===== src/rtl/multiplier_pkg.sv =====
// Shared definitions for the shift-and-add multiplier: FSM state encoding
// and the default operand width.
package multiplier_pkg;

  localparam int DEFAULT_WIDTH = 8;

  typedef enum logic [1:0] {
    IDLE = 2'd0,
    CALC = 2'd1,
    DONE = 2'd2
  } state_t;

endpackage


===== src/rtl/shift_add_datapath.sv =====
// Shift-and-add datapath: the multiplicand shifts left, the multiplier shifts
// right, and a gated adder accumulates partial products.
module shift_add_datapath
  import multiplier_pkg::*;
#(
  parameter int WIDTH = DEFAULT_WIDTH
) (
  input  logic                 clk,
  input  logic                 reset,
  input  logic                 load,
  input  logic                 step,
  input  logic [WIDTH-1:0]     a_mag,
  input  logic [WIDTH-1:0]     b_mag,
  output logic [2*WIDTH-1:0]   acc_next,
  output logic                 shift_done
);

  logic [2*WIDTH-1:0] shift_left_reg;
  logic [2*WIDTH-1:0] acc_reg;
  logic [2*WIDTH-1:0] addend;
  logic [WIDTH-1:0]   shift_right_reg;
  logic [WIDTH-1:0]   shift_right_next;

  // The low multiplier bit gates whether this cycle contributes a partial product.
  assign addend           = shift_right_reg[0] ? shift_left_reg : '0;
  assign acc_next         = acc_reg + addend;
  assign shift_right_next = shift_right_reg >> 1;
  assign shift_done       = (shift_right_next == '0);

  always_ff @(posedge clk or negedge reset) begin
    if (!reset) begin
      shift_left_reg  <= '0;
      shift_right_reg <= '0;
      acc_reg         <= '0;
    end else if (load) begin
      shift_left_reg  <= {{WIDTH{1'b0}}, a_mag};
      shift_right_reg <= b_mag;
      acc_reg         <= '0;
    end else if (step) begin
      shift_left_reg  <= shift_left_reg << 1;
      shift_right_reg <= shift_right_next;
      acc_reg         <= acc_next;
    end
  end

endmodule


===== src/rtl/shift_add_multiplier.sv =====
// Sequential shift-and-add multiplier with optional signed operands; the FSM,
// iteration counter and result sign live here, arithmetic in the datapath.
module shift_add_multiplier
  import multiplier_pkg::*;
#(
  parameter int WIDTH     = DEFAULT_WIDTH,
  parameter bit SIGNED_EN = 1'b1
) (
  input  logic                 clk,
  input  logic                 reset,
  input  logic                 start,
  input  logic                 signed_mode,
  input  logic [WIDTH-1:0]     multiplicand,
  input  logic [WIDTH-1:0]     multiplier,
  output logic                 busy,
  output logic                 ready,
  output logic [2*WIDTH-1:0]   product
);

  localparam int CNT_W = $clog2(WIDTH) + 1;
  localparam logic [CNT_W-1:0]   LAST_COUNT = CNT_W'(WIDTH - 1);
  localparam logic [WIDTH-1:0]   ONE_W      = WIDTH'(1);
  localparam logic [2*WIDTH-1:0] ONE_2W     = (2*WIDTH)'(1);

  state_t             state, next_state;
  logic [CNT_W-1:0]   count;
  logic               result_neg;
  logic               signed_eff;
  logic               load, step;
  logic [WIDTH-1:0]   a_mag, b_mag;
  logic [2*WIDTH-1:0] acc_next;
  logic               shift_done;

  // Two's-complement magnitude; -2^(WIDTH-1) maps cleanly onto unsigned 2^(WIDTH-1).
  assign signed_eff = SIGNED_EN && signed_mode;
  assign a_mag = (signed_eff && multiplicand[WIDTH-1]) ? (~multiplicand + ONE_W) : multiplicand;
  assign b_mag = (signed_eff && multiplier[WIDTH-1])   ? (~multiplier + ONE_W)   : multiplier;

  assign busy  = (state != IDLE);
  assign ready = (state == DONE);

  shift_add_datapath #(.WIDTH(WIDTH)) u_datapath (
    .clk        (clk),
    .reset      (reset),
    .load       (load),
    .step       (step),
    .a_mag      (a_mag),
    .b_mag      (b_mag),
    .acc_next   (acc_next),
    .shift_done (shift_done)
  );

  always_ff @(posedge clk or negedge reset) begin
    if (!reset) state <= IDLE;
    else        state <= next_state;
  end

  always_comb begin
    next_state = state;
    load       = 1'b0;
    step       = 1'b0;
    case (state)
      IDLE: begin
        if (start) begin
          load       = 1'b1;
          next_state = CALC;
        end
      end
      CALC: begin
        step = 1'b1;
        if (shift_done || count == LAST_COUNT) next_state = DONE;
      end
      DONE:    next_state = IDLE;
      default: next_state = IDLE;
    endcase
  end

  always_ff @(posedge clk or negedge reset) begin
    if (!reset) begin
      count      <= '0;
      result_neg <= 1'b0;
    end else if (load) begin
      count      <= '0;
      result_neg <= signed_eff && (multiplicand[WIDTH-1] ^ multiplier[WIDTH-1]);
    end else if (step) begin
      count      <= count + 1'b1;
    end
  end

  // The final accumulation is captured straight from the adder on the way into DONE.
  always_ff @(posedge clk or negedge reset) begin
    if (!reset) begin
      product <= '0;
    end else if (state == CALC && next_state == DONE) begin
      product <= result_neg ? (~acc_next + ONE_2W) : acc_next;
    end
  end

endmodule


===== config.mk =====
export PLATFORM = ihp-sg13g2
export DESIGN_NAME = shift_add_multiplier
export DESIGN_NICKNAME = d
export VERILOG_FILES = /design/src/rtl/multiplier_pkg.sv /design/src/rtl/shift_add_datapath.sv /design/src/rtl/shift_add_multiplier.sv
export SDC_FILE = /design/constraint.sdc
export NUM_CORES = 1
export LEC_CHECK = 0
export ABC_AREA = 1
export BUFFER_PORTS_ARGS = -buffer_cell sg13g2_buf_2
export CAP_MARGIN = 0
export CORE_MARGIN = 24
export CORE_UTILIZATION = 38
export DETAILED_ROUTE_END_ITERATION = 6
export MAX_ROUTING_LAYER = Metal4
export PLACE_DENSITY = 0.61
export SLEW_MARGIN = 20
export SYNTH_ARGS = -nofsm -noshare
export SYNTH_HDL_FRONTEND = slang
export SYNTH_HIERARCHICAL = 1
export SYNTH_SLANG_ARGS = --single-unit

===== constraint.sdc =====
create_clock -name clk -period 1.9 [get_ports clk]
set_input_delay 0.095 -clock clk [delete_from_list [all_inputs] [get_ports clk]]
set_output_delay 0.095 -clock clk [all_outputs]
set_load 0.03 [all_outputs]

==> After elaboration in Yosys (flattened, before gate mapping) <==
Index checks and enable logic that the tools add are counted.
{ "totals": {"regBits": 63, "output_inout_bits": 18, "wordCells": 47, "in_bits": 20} }
{ "classes": {"n_bitwise": 4, "eq_ne": 4, "mux": 18, "n_reduce_logical": 9, "add_sub_neg": 5} }
{ "op_table": {"columns": ["cell", "n"], "rows": [
  ["two-way mux 16 bit", 6],
  ["two-way mux 8 bit", 4],
  ["adder 16 x 1 -> 16 bit, second input constant", 1],
  ["adder 16 bit", 1],
  ["adder 8 x 1 -> 8 bit, second input constant", 2],
  ["NOT 16 bit", 1],
  ["NOT 8 bit", 2],
  ["logical NOT 8 bit", 1],
  ["two-way mux 4 bit", 2],
  ["adder 4 x 1 -> 4 bit, second input constant", 1],
  ["equality test 2 bit, second input constant", 2],
  ["equality test 4 x 3 -> 1 bit, second input constant", 1],
  ["logical AND 1 bit", 4],
  ["two-way mux 2 bit", 2],
  ["one-hot mux 2 bit (2 select lines)", 1],
  ["nonzero test 2 bit", 2],
  ["two-way mux 1 bit", 3],
  ["equality test 2 x 1 -> 1 bit, second input constant", 1],
  ["logical NOT 2 bit", 1],
  ["logical OR 1 bit", 1],
  ["bitwise XOR 1 bit", 1]
]} }

==> Longest topological paths before layout <==
Gate-level depths: netlist of run 1.
{ "depth": {"word_depth": 6, "ltp_mapped": 26} }

==> Hierarchy <==
The synthesis of run 1 kept the hierarchy.
{ "by_module_without_submodules": {"columns": ["module", "area_per_inst_um2", "instances", "cells_each"], "rows": [
  ["shift_add_datapath", 4107.6, 1, 297],
  ["shift_add_multiplier", 2632.7, 1, 191]
]} }

==> Worst setup path after synthesis of run 1 <==
No wires, ideal clock.
{ "synth_path": {"path_kind": "register -> register", "startpoint": "reg u_datapath.shift_right_reg[0]", "endpoint": "reg product[15]", "path_buffers": 1, "path_stages_with_launch": 26, "period_less_slack_ns": 1.998, "setup_slack_ns": -0.098, "required_time_ns": 1.780, "arrival_time_ns": 1.878, "path_cell_list": "dfrbpq_1 -> buf_8 -> nand3_1 -> o21ai_1 -> nand2_2 -> nand3_1 -> nand3_1 -> nand2_2 -> nand2_2 -> nand3_1 -> nand3_1 -> nand2_1 -> nand2_1 -> nand2_1 -> nand3_1 -> nand2_1 -> nand3_1 -> nand2_1 -> nand3_1 -> and2_1 -> inv_1 -> nand4_1 -> nand2_1 -> nand2_1 -> nand3_1 -> nand2_1"} }
{ "synth_between": {"elab_chain_len": 5} }
{ "synth_rtl": {"columns": ["element", "line_no", "source"], "rows": [
  ["from (decl)", "shift_add_datapath.sv:21", "logic [WIDTH-1:0] shift_right_reg;"],
  ["from (signal assigned)", "shift_add_datapath.sv:37", "shift_right_reg <= b_mag;"],
  ["from (signal assigned)", "shift_add_datapath.sv:41", "shift_right_reg <= shift_right_next;"],
  ["two-way mux 16 bit", "shift_add_datapath.sv:25", "assign addend = shift_right_reg[0] ? shift_left_reg : '0;"],
  ["adder 16 bit", "shift_add_datapath.sv:26", "assign acc_next = acc_reg + addend;"],
  ["net acc_next[14]", "shift_add_multiplier.sv:31", "logic [2*WIDTH-1:0] acc_next;"],
  ["NOT 16 bit", "shift_add_multiplier.sv:95", "product <= result_neg ? (~acc_next + ONE_2W) : acc_next;"],
  ["adder 16 x 1 -> 16 bit", "shift_add_multiplier.sv:95", null],
  ["two-way mux 16 bit", "shift_add_multiplier.sv:95", null],
  ["to (signal assigned)", "shift_add_multiplier.sv:95", null],
  ["to (decl)", "shift_add_multiplier.sv:17", "output logic [2*WIDTH-1:0] product"]
]} }
The timed path passes the listed nets, and every way through them passes these cells.
A chain may end at the register's enable or synchronous reset.

==> Worst setup path after layout of run 1 <==
Ends and elaborated chain as after synthesis.

==> results.json, run 1 <==
{
  "drc_errors": 0,
  "fmax_mhz": 453,
  "drive_above_1_share": 0.148,
  "grt_setup_unrepaired": "yes",
  "drv_fanout": 1,
  "wl_per_cell_um": 19.9,
  "failed_checks": "max-fanout violations, negative setup slack",
  "worst_clock_skew_ns": 0.00506,
  "post-route-cell-area_um2": 8400,
  "cp.required_ns": 2.12,
  "num_antenna_cells": 0,
  "final_cell_mix": "buf_1, inv_1, nand2_1",
  "syn-cell-area_um2": 6740,
  "maxSlewViolCount": 0,
  "ys_ff_latch": 63,
  "netlist_instances": 488,
  "hold_violations": 0,
  "period_share": 1.16,
  "grt_max_degree": 17,
  "numCtsBuffers": 17,
  "cts_root_buffer": "buf_4",
  "layout.cells.most_common": "buf_1",
  "fp.dieW_um": 181,
  "globalRouteOverflowTotal": 0,
  "die_h_um": 181,
  "power.density_nw_per_um2": 824,
  "reg2reg_setup_slack_ns": -0.31,
  "clockBufferDepth": 2,
  "synth-seq-area-share": 0.458,
  "gp_congestion": 0.600,
  "syn_avg_cell_area_um2": 13.8,
  "die-area_um2": 32800,
  "nets": 675,
  "grt_first_pass_wirelength_um": 21600,
  "ys_warn_count": 4,
  "hold_path_class": "in2reg",
  "clk_latency_ns": 0.34,
  "clkTransAtPathRegs_ns": 0.03,
  "finalPower_w": 0.00692,
  "cts.sinks": 63,
  "first_pass_iters": 4,
  "routed_wl_um": 13000,
  "min_to": "result_neg",
  "start_kind": "register",
  "r2r_start": "u_datapath/shift_right_reg[0]",
  "viasPerCell": 5.48,
  "status": "finished with violations",
  "period_minus_slack_ns": 2.21,
  "synth.distinct_cells": 27,
  "io_buffers": 37,
  "htreeDepth": 4,
  "syn-num-nets": 508,
  "io_pins": 38,
  "p_leak_nw": 574,
  "whs_path_depth": 4,
  "critPathArrivalTime_ns": 2.42,
  "drt_iter0_markers": 174,
  "final.setup.tns_ns": -1.75,
  "cts_tree": "built",
  "antenna_found_initial": 0,
  "critPathKind": "reg2reg",
  "vias": 3586,
  "worst_pin_slew_ns": 0.327,
  "syn2layout_area_growth_pct": 24.6,
  "grt_util_all_layers": 0.0778,
  "ant_nets": 0,
  "setup_viol": 11,
  "nWellTaps": 0,
  "first_global_vias": 3792,
  "setup_ws_ns": -0.305,
  "worst_r2r_path_depth": 24,
  "path_max_fanout": 6,
  "row_count": 34,
  "rr_endpoint": "product[15]",
  "peakVddDrop_mv": 8.42,
  "drv_cap": 0,
  "final_core_util": 0.492,
  "worstSetupEndpointType": "register",
  "max_slew_margin": 0.870,
  "place_area_um2": 7680,
  "core_um2": 17100,
  "start_util": 0.394,
  "min-delay-start": "multiplicand[7]",
  "preCtsSetupSlack_ns": -0.206,
  "hpwl_um": 9880
}
-- critical path, stage by stage, from the launching register on --
cell,delay (ns)
dfrbpq_2,0.21
nand3_1,0.11
o21ai_1,0.20
nand2_2,0.09
nand3_1,0.06
nand3_1,0.12
nand2_2,0.06
nand2_2,0.05
nand3_1,0.05
nand3_1,0.09
nand2_2,0.05
nand2_2,0.05
nand2_2,0.03
nand3_1,0.09
nand2_1,0.06
nand3_1,0.12
nand2_2,0.06
nand3_1,0.10
and2_1,0.11
inv_2,0.03
nand4_1,0.12
nand2_1,0.07
nand2_1,0.06
nand3_1,0.04
nand2_1,0.04
-- cell usage after synthesis --
cell type	n	area [um2]
o21ai_1	44	399
nand2_2	9	98.0
a221oi_1	8	116
nand4_1	4	43.5
nor2b_1	15	136
buf_1	11	79.8
a21o_1	1	12.7
nor3_2	2	32.7
buf_4	2	29.0
nand3_1	28	254
and2_1	1	9.07
nor3_1	11	99.8
nor2_2	1	10.9
nor4_1	1	10.9
a22oi_1	5	54.2
xnor2_1	26	377
buf_2	2	18.1
dfrbpq_1	63	3090
a21oi_1	37	336
nor2_1	46	334
mux2_1	2	36.3
or2_1	2	18.1
nand2_1	73	530
buf_8	1	23.6
xor2_1	9	131
nand2b_1	2	18.1
inv_1	82	446
-- report_power, final --
| group | switching, W | internal [W] | total [W] |
|---|---|---|---|
| clock | 0.000370 | 0.000635 | 0.00101 |
| sequential | 0.000207 | 0.00267 | 0.00288 |
| combinational | 0.00181 | 0.00122 | 0.00303 |
| total | 0.00239 | 0.00453 | 0.00692 |
-- cell type report --
type / count / area, um2
Timing Repair Buffer: 164 / 1340
Fill cell: 1081 / 8690
Inverter: 82 / 450
Multi-Input combinational cell: 327 / 3120
Clock buffer: 17 / 392
Clock inverter: 1 / 5.44
Sequential cell: 63 / 3090
-- stage by stage --
stage / cells / hold slack, ns
floorplan: 488 / 0.192
global placement: 608 / 0.275
detailed placement: 608 / 0.278
CTS: 654 / 0.00899
global route: 654 / 0.0108
finish: 654 / 0.0111
-- cells by family (layout without fill, tap and decap cells) --
group | after synthesis | after routing | synth area share
compound gates | 95 | 95 | 0.136
xor+xnor | 35 | 35 | 0.0754
buf+inv | 98 | 264 | 0.0886
flops | 63 | 63 | 0.458
mux | 2 | 2 | 0.00538
simple gates | 195 | 195 | 0.237
-- routing by layer --
layer / part of all wire / track usage / up-vias / wire length, um
Metal1: - / - / 1942 / -
Metal2: 0.52 / 0.135 / 1588 / 6780
Metal3: 0.47 / 0.0934 / 56 / 6080
Metal4: 0.014 / 0 / 0 / 178
Metal5: 0 / - / - / 0
-- worst max-delay path by stage --
| stage | from | endpoint | slack [ns] | depth (start not counted) |
|---|---|---|---|---|
| after CTS | u_datapath/shift_right_reg[0] | product[15] | -0.16 | 24 |
| after global routing | u_datapath/shift_right_reg[0] | product[15] | -0.53 | 24 |
| after global placement | u_datapath/shift_right_reg[0] | product[15] | -0.08 | 25 |
| final | u_datapath/shift_right_reg[0] | product[15] | -0.31 | 24 |
| after detailed placement | u_datapath/shift_right_reg[0] | product[15] | -0.21 | 24 |
| after floorplan | u_datapath/shift_right_reg[0] | product[15] | -0.06 | 25 |
-- timing repair --
action,4_1_cts,5_1_grt
setup buffers,28,12
hold endpoints to repair,6,0
gates resized for setup,7,19
setup endpoints to repair,7,17
pin swaps,10,13
hold buffers,4,0
(Power assumes the default switching activity.)
==> inputs of run 2 (changes only) <==
Settings changed: CORE_MARGIN 24 to default, SKIP_LAST_GASP from default to 1.
==> run 2 against run 1 <==
Net effect: the run still ends with max-fanout violations, negative setup slack unresolved; maximum frequency increased by 1.0%; core utilization increased by 0.51 points; non-clock buffer count increased by 13; sequential power about the same; routed wire length decreased by 2.4%; global-route usage increased by 1.5 points; clock power about the same; die area decreased by 14%; largest cell class unchanged; highest routed layer unchanged.
==> results.json, run 2 (synthesis results as in run 1) <==
{
  "status": "finished with violations",
  "failed_checks": "max-fanout violations, negative setup slack",
  "die-area_um2": 28300,
  "drt_iter0_markers": 167,
  "period_minus_slack_ns": 2.18,
  "fmax_mhz": 458,
  "io_pins": 38,
  "final_cell_mix": "buf_1, inv_1, nand2_1",
  "die_h_um": 168,
  "cts_root_buffer": "buf_4",
  "preCtsSetupSlack_ns": -0.296,
  "multi_input_area_um2": 3100,
  "worst_clock_skew_ns": 0.00875,
  "max_slew_margin": 0.885,
  "nets": 688,
  "setup_ws_ns": -0.283,
  "drive_above_1_share": 0.135,
  "p_leak_nw": 568,
  "worst_pin_slew_ns": 0.288,
  "nWellTaps": 0,
  "antenna_found_initial": 0,
  "critPathKind": "reg2reg",
  "io_buffers": 37,
  "clockBufferDepth": 2,
  "whs_path_depth": 4,
  "cts_tree": "built",
  "maxSlewViolCount": 0,
  "fp.dieW_um": 168,
  "holdWs_ns": 0.0277,
  "start_util": 0.396,
  "wl_per_cell_um": 19.1,
  "power.density_nw_per_um2": 819,
  "grt_first_pass_wirelength_um": 22000,
  "core_um2": 17000,
  "clkTransAtPathRegs_ns": 0.03,
  "drv_fanout": 1,
  "first_pass_iters": 4,
  "syn2layout_area_growth_pct": 25.4,
  "hold_violations": 0,
  "path_max_fanout": 7,
  "routed_wl_um": 12700,
  "grt_util_all_layers": 0.0929,
  "gp_congestion": 0.599,
  "grt_max_degree": 17,
  "globalRouteOverflowTotal": 0,
  "critPathArrivalTime_ns": 2.40,
  "drc_errors": 0,
  "fillers": 1068,
  "drv_cap": 0,
  "hold_path_class": "in2reg",
  "hpwl_um": 9550,
  "vias": 3633,
  "regArea_um2": 3090,
  "worstSetupEndpointType": "register",
  "row_count": 34,
  "place_area_um2": 7630,
  "cts.sinks": 63,
  "final_core_util": 0.497,
  "grt_setup_unrepaired": "yes",
  "post-route-cell-area_um2": 8460,
  "layout.cells.most_common": "buf_1",
  "ant_nets": 0,
  "first_global_vias": 3937,
  "numCtsBuffers": 17,
  "clk_latency_ns": 0.34,
  "period_share": 1.15,
  "setup_viol": 9,
  "dpl.cell_count": 603,
  "htreeDepth": 4,
  "viasPerCell": 5.45,
  "start_kind": "register",
  "cp.required_ns": 2.12,
  "peakVddDrop_mv": 9.03,
  "worst_r2r_path_depth": 25,
  "num_antenna_cells": 0,
  "final_cells": 667
}
run 2: changes by cell type in the layout (fill, tap and decap cells not counted), sizes merged:
cell,delta
buf,+13
run 2: worst paths after layout:
| path | slack, ns | to | start |
|---|---|---|---|
| max in group asynchronous | 0.98 | product[14] | reset |
| worst max-delay path | -0.28 | product[15] | u_datapath/shift_right_reg[0] |
| worst max register to register | -0.28 | product[15] | u_datapath/shift_right_reg[0] |
| worst min register to register | 0.29 | count[2] | count[2] |
| worst min-delay path | 0.03 | u_datapath/shift_left_reg[3] | multiplicand[3] |
| min in group asynchronous | 0.36 | u_datapath/shift_left_reg[8] | reset |
run 2: power by group:
| part | total (W) | internal, W | switching, W |
|---|---|---|---|
| clock | 0.00100 | 0.000635 | 0.000365 |
| combinational | 0.00304 | 0.00124 | 0.00180 |
| sequential | 0.00288 | 0.00267 | 0.000208 |
run 2: critical path, stage by stage (launching register included):
cell	delay, ns
dfrbpq_2	0.20
buf_1	0.08
nand3_1	0.05
nor2b_1	0.14
nand2_2	0.07
nand3_1	0.06
nand3_1	0.11
nand2_2	0.07
nand2_2	0.05
nand3_1	0.05
nand3_1	0.10
nand2_2	0.06
nand2_2	0.05
nand2_2	0.03
nand3_1	0.09
nand2_1	0.06
nand3_1	0.14
nand2_2	0.06
nand3_1	0.10
and2_1	0.10
inv_2	0.03
nand4_1	0.16
nand2_1	0.07
nand2_1	0.05
nand3_1	0.04
nand2_1	0.05
run 2: routing by layer:
| metal | track usage | vias up | wire length [um] |
|---|---|---|---|
| Metal5 | - | - | 0 |
| Metal4 | 0.000483 | 0 | 489 |
| Metal3 | 0.106 | 76 | 5850 |
| Metal2 | 0.168 | 1584 | 6390 |
| Metal1 | - | 1973 | - |
run 2: what timing repair did:
action / CTS / global route
setup buffers: 63 / 16
gates resized for setup: 5 / 17
endpoints found under the hold margin: 5 / 0
endpoints found under the setup margin: 7 / 18
pin swaps: 12 / 16
hold buffers: 4 / 0
run 2: area by class of cell:
cell class                      instances  share of cell area
Clock buffer                           17              0.0464
Clock inverter                          1            0.000644
Inverter                               82              0.0536
Multi-Input combinational cell        327               0.367
Sequential cell                        63               0.365
Timing Repair Buffer                  177               0.167
run 2: metrics by stage:
| step | TNS, ns | power, W |
|---|---|---|
| finish | -1.25 | 0.00693 |
| floorplan | -0.0626 | 0.00472 |
| detailed placement | -0.888 | 0.00567 |
| CTS | -1.25 | 0.00694 |
| global route | -3.64 | 0.00749 |
| global placement | -0.249 | 0.00560 |
==> inputs of run 3 (changes only) <==
Settings changed: REMOVE_ABC_BUFFERS from default to 1.
==> run 3 against run 2 <==
Net effect: the run still ends with max-fanout violations, negative setup slack unresolved; non-clock buffer count fell by 7; flip-flop and latch count unchanged; highest routed layer unchanged; sequential power about the same; largest power group unchanged; register-to-register slack gained 0.06 ns.
==> results.json, run 3 (synthesis results as in run 1) <==
{
  "status": "finished with violations",
  "failed_checks": "max-fanout violations, negative setup slack",
  "fillers": 1038,
  "path_delay_family": "simple AND/OR/NAND/NOR gates",
  "multi_input_area_um2": 3140,
  "finalPower_w": 0.00689,
  "cts_root_buffer": "buf_4",
  "worst_clock_skew_ns": 0.00313,
  "vias": 3650,
  "period_minus_slack_ns": 2.12,
  "worst_path_max_delay_cell": "dfrbpq_2",
  "fp.dieW_um": 168,
  "die-area_um2": 28300,
  "row_count": 34,
  "drv_cap": 0,
  "nWellTaps": 0,
  "grt_util_all_layers": 0.0907,
  "maxSlewViolCount": 0,
  "antenna_found_initial": 0,
  "io_buffers": 37,
  "final_cells": 660,
  "fmax_mhz": 471,
  "swShare": 0.343,
  "power.share.combinational": 0.433,
  "switchingPower_w": 0.00236,
  "power.density_nw_per_um2": 816,
  "final_core_util": 0.496,
  "core_um2": 17000,
  "cpPeakStageDelay_ns": 0.22,
  "num_antenna_cells": 0,
  "io_pins": 38,
  "die_h_um": 168,
  "gp_congestion": 0.645,
  "critPathKind": "reg2reg",
  "setup_ws_ns": -0.223,
  "cp.required_ns": 2.12,
  "dpl.cell_count": 614,
  "syn2layout_area_growth_pct": 25.2,
  "cts_tree": "built",
  "period_share": 1.12,
  "first_pass_iters": 4,
  "worstSetupEndpointType": "register",
  "regArea_um2": 3090,
  "drive_above_1_share": 0.153,
  "first_global_vias": 3764,
  "clockBufferDepth": 2,
  "holdWs_ns": 0.0132,
  "critPathMostFrequentCell": "nand3_1",
  "seq_power_share": 0.420,
  "drv_fanout": 1,
  "cp_cell_sequence": "nand3_1 > o21ai_1 > nand2_2 > nand3_1 > nand3_1 > nand2_2 > nand2_2 > nand3_1 > buf_2 > nand3_1 > nand2_2 > nand2_2 > nand2_2 > nand3_1 > nand2_2 > nand3_1 > nor2b_2 > inv_1 > nand4_1 > nand2_1 > nand2_1 > nand3_1 > nand2_1",
  "clkTransAtPathRegs_ns": 0.03,
  "start_util": 0.396,
  "peakVddDrop_mv": 13.2,
  "intPower_w": 0.00453,
  "grt_max_degree": 17,
  "crit_buf_inv": 2,
  "hold_violations": 0,
  "ant_nets": 0,
  "drc_errors": 0,
  "start_kind": "register",
  "max_slew_margin": 0.855,
  "routed_wl_um": 12900,
  "setup_viol": 9,
  "grt_setup_unrepaired": "yes",
  "hpwl_um": 9670,
  "wl_per_cell_um": 19.5,
  "viasPerCell": 5.53,
  "p_leak_nw": 576,
  "worst_pin_slew_ns": 0.364,
  "hold_path_class": "in2reg",
  "globalRouteOverflowTotal": 0,
  "clockPowerShare": 0.146,
  "cts.sinks": 63,
  "layout.cells.most_common": "buf_1",
  "clk_latency_ns": 0.33,
  "path_max_fanout": 7,
  "critPathArrivalTime_ns": 2.34,
  "numCtsBuffers": 17,
  "grt_first_pass_wirelength_um": 21500,
  "final_cell_mix": "buf_1, inv_1, nand2_1, dfrbpq_1",
  "htreeDepth": 4,
  "nets": 681,
  "drt_iter0_markers": 139
}
run 3: path summary, 6_finish.rpt:
| kind | slack (ns) | to | start | cells after the start |
|---|---|---|---|---|
| max reg2reg | -0.22 | product[15] | u_datapath/shift_right_reg[0] | 23 |
| min in group asynchronous | 0.35 | u_datapath/acc_reg[3] | reset | 2 |
| min | 0.01 | u_datapath/shift_right_reg[7] | signed_mode | 4 |
| max | -0.22 | product[15] | u_datapath/shift_right_reg[0] | 23 |
| max in group asynchronous | 1.03 | u_datapath/acc_reg[11] | reset | 4 |
| min reg2reg | 0.29 | u_datapath/shift_left_reg[8] | u_datapath/shift_left_reg[7] | 2 |
run 3: layout make-up:
type,count,area share
Sequential cell,63,0.366
Clock buffer,17,0.0464
Inverter,82,0.0535
Multi-Input combinational cell,327,0.372
Clock inverter,1,0.000645
Timing Repair Buffer,170,0.162
run 3: what timing repair did:
item / 4_1_cts / 5_1_grt
setup buffers: 20 / 18
hold endpoints to repair: 4 / 0
setup endpoints to repair: 8 / 14
hold buffers: 3 / 0
pin swaps: 9 / 15
gates resized for setup: 7 / 25
run 3: layer usage:
layer,GRT usage,up-vias,routed length [um]
Metal1,-,1958,-
Metal2,0.161,1619,6640
Metal3,0.106,73,5910
Metal4,0,0,327
Metal5,-,-,0
run 3: power by group through the flow:
stage / clock network (W) / logic, W / registers, W
floorplan: 0 / 0.00161 / 0.00302
global placement: 0 / 0.00275 / 0.00290
detailed placement: 0 / 0.00281 / 0.00291
CTS: 0.00103 / 0.00288 / 0.00290
global route: 0.00110 / 0.00339 / 0.00294
finish: 0.00101 / 0.00299 / 0.00290
run 3: stage by stage:
step / cell area [um2] / setup slack [ns] / setup TNS [ns]
floorplan: 6590 / -0.323 / -12.47
global placement: 7700 / -0.137 / -0.378
detailed placement: 7700 / -0.206 / -0.738
CTS: 8310 / -0.149 / -0.654
global route: 8440 / -0.547 / -4.08
finish: 8440 / -0.223 / -1.18
run 3: worst register-to-register path: stages, from the launching register on:
cell and delay, ns:
dfrbpq_2 0.22, nand3_1 0.11, o21ai_1 0.15, nand2_2 0.07, nand3_1 0.07, nand3_1 0.12
nand2_2 0.06, nand2_2 0.05, nand3_1 0.06, buf_2 0.09, nand3_1 0.09, nand2_2 0.06
nand2_2 0.05, nand2_2 0.04, nand3_1 0.12, nand2_2 0.06, nand3_1 0.10, nor2b_2 0.12
inv_1 0.05, nand4_1 0.15, nand2_1 0.06, nand2_1 0.05, nand3_1 0.04, nand2_1 0.04
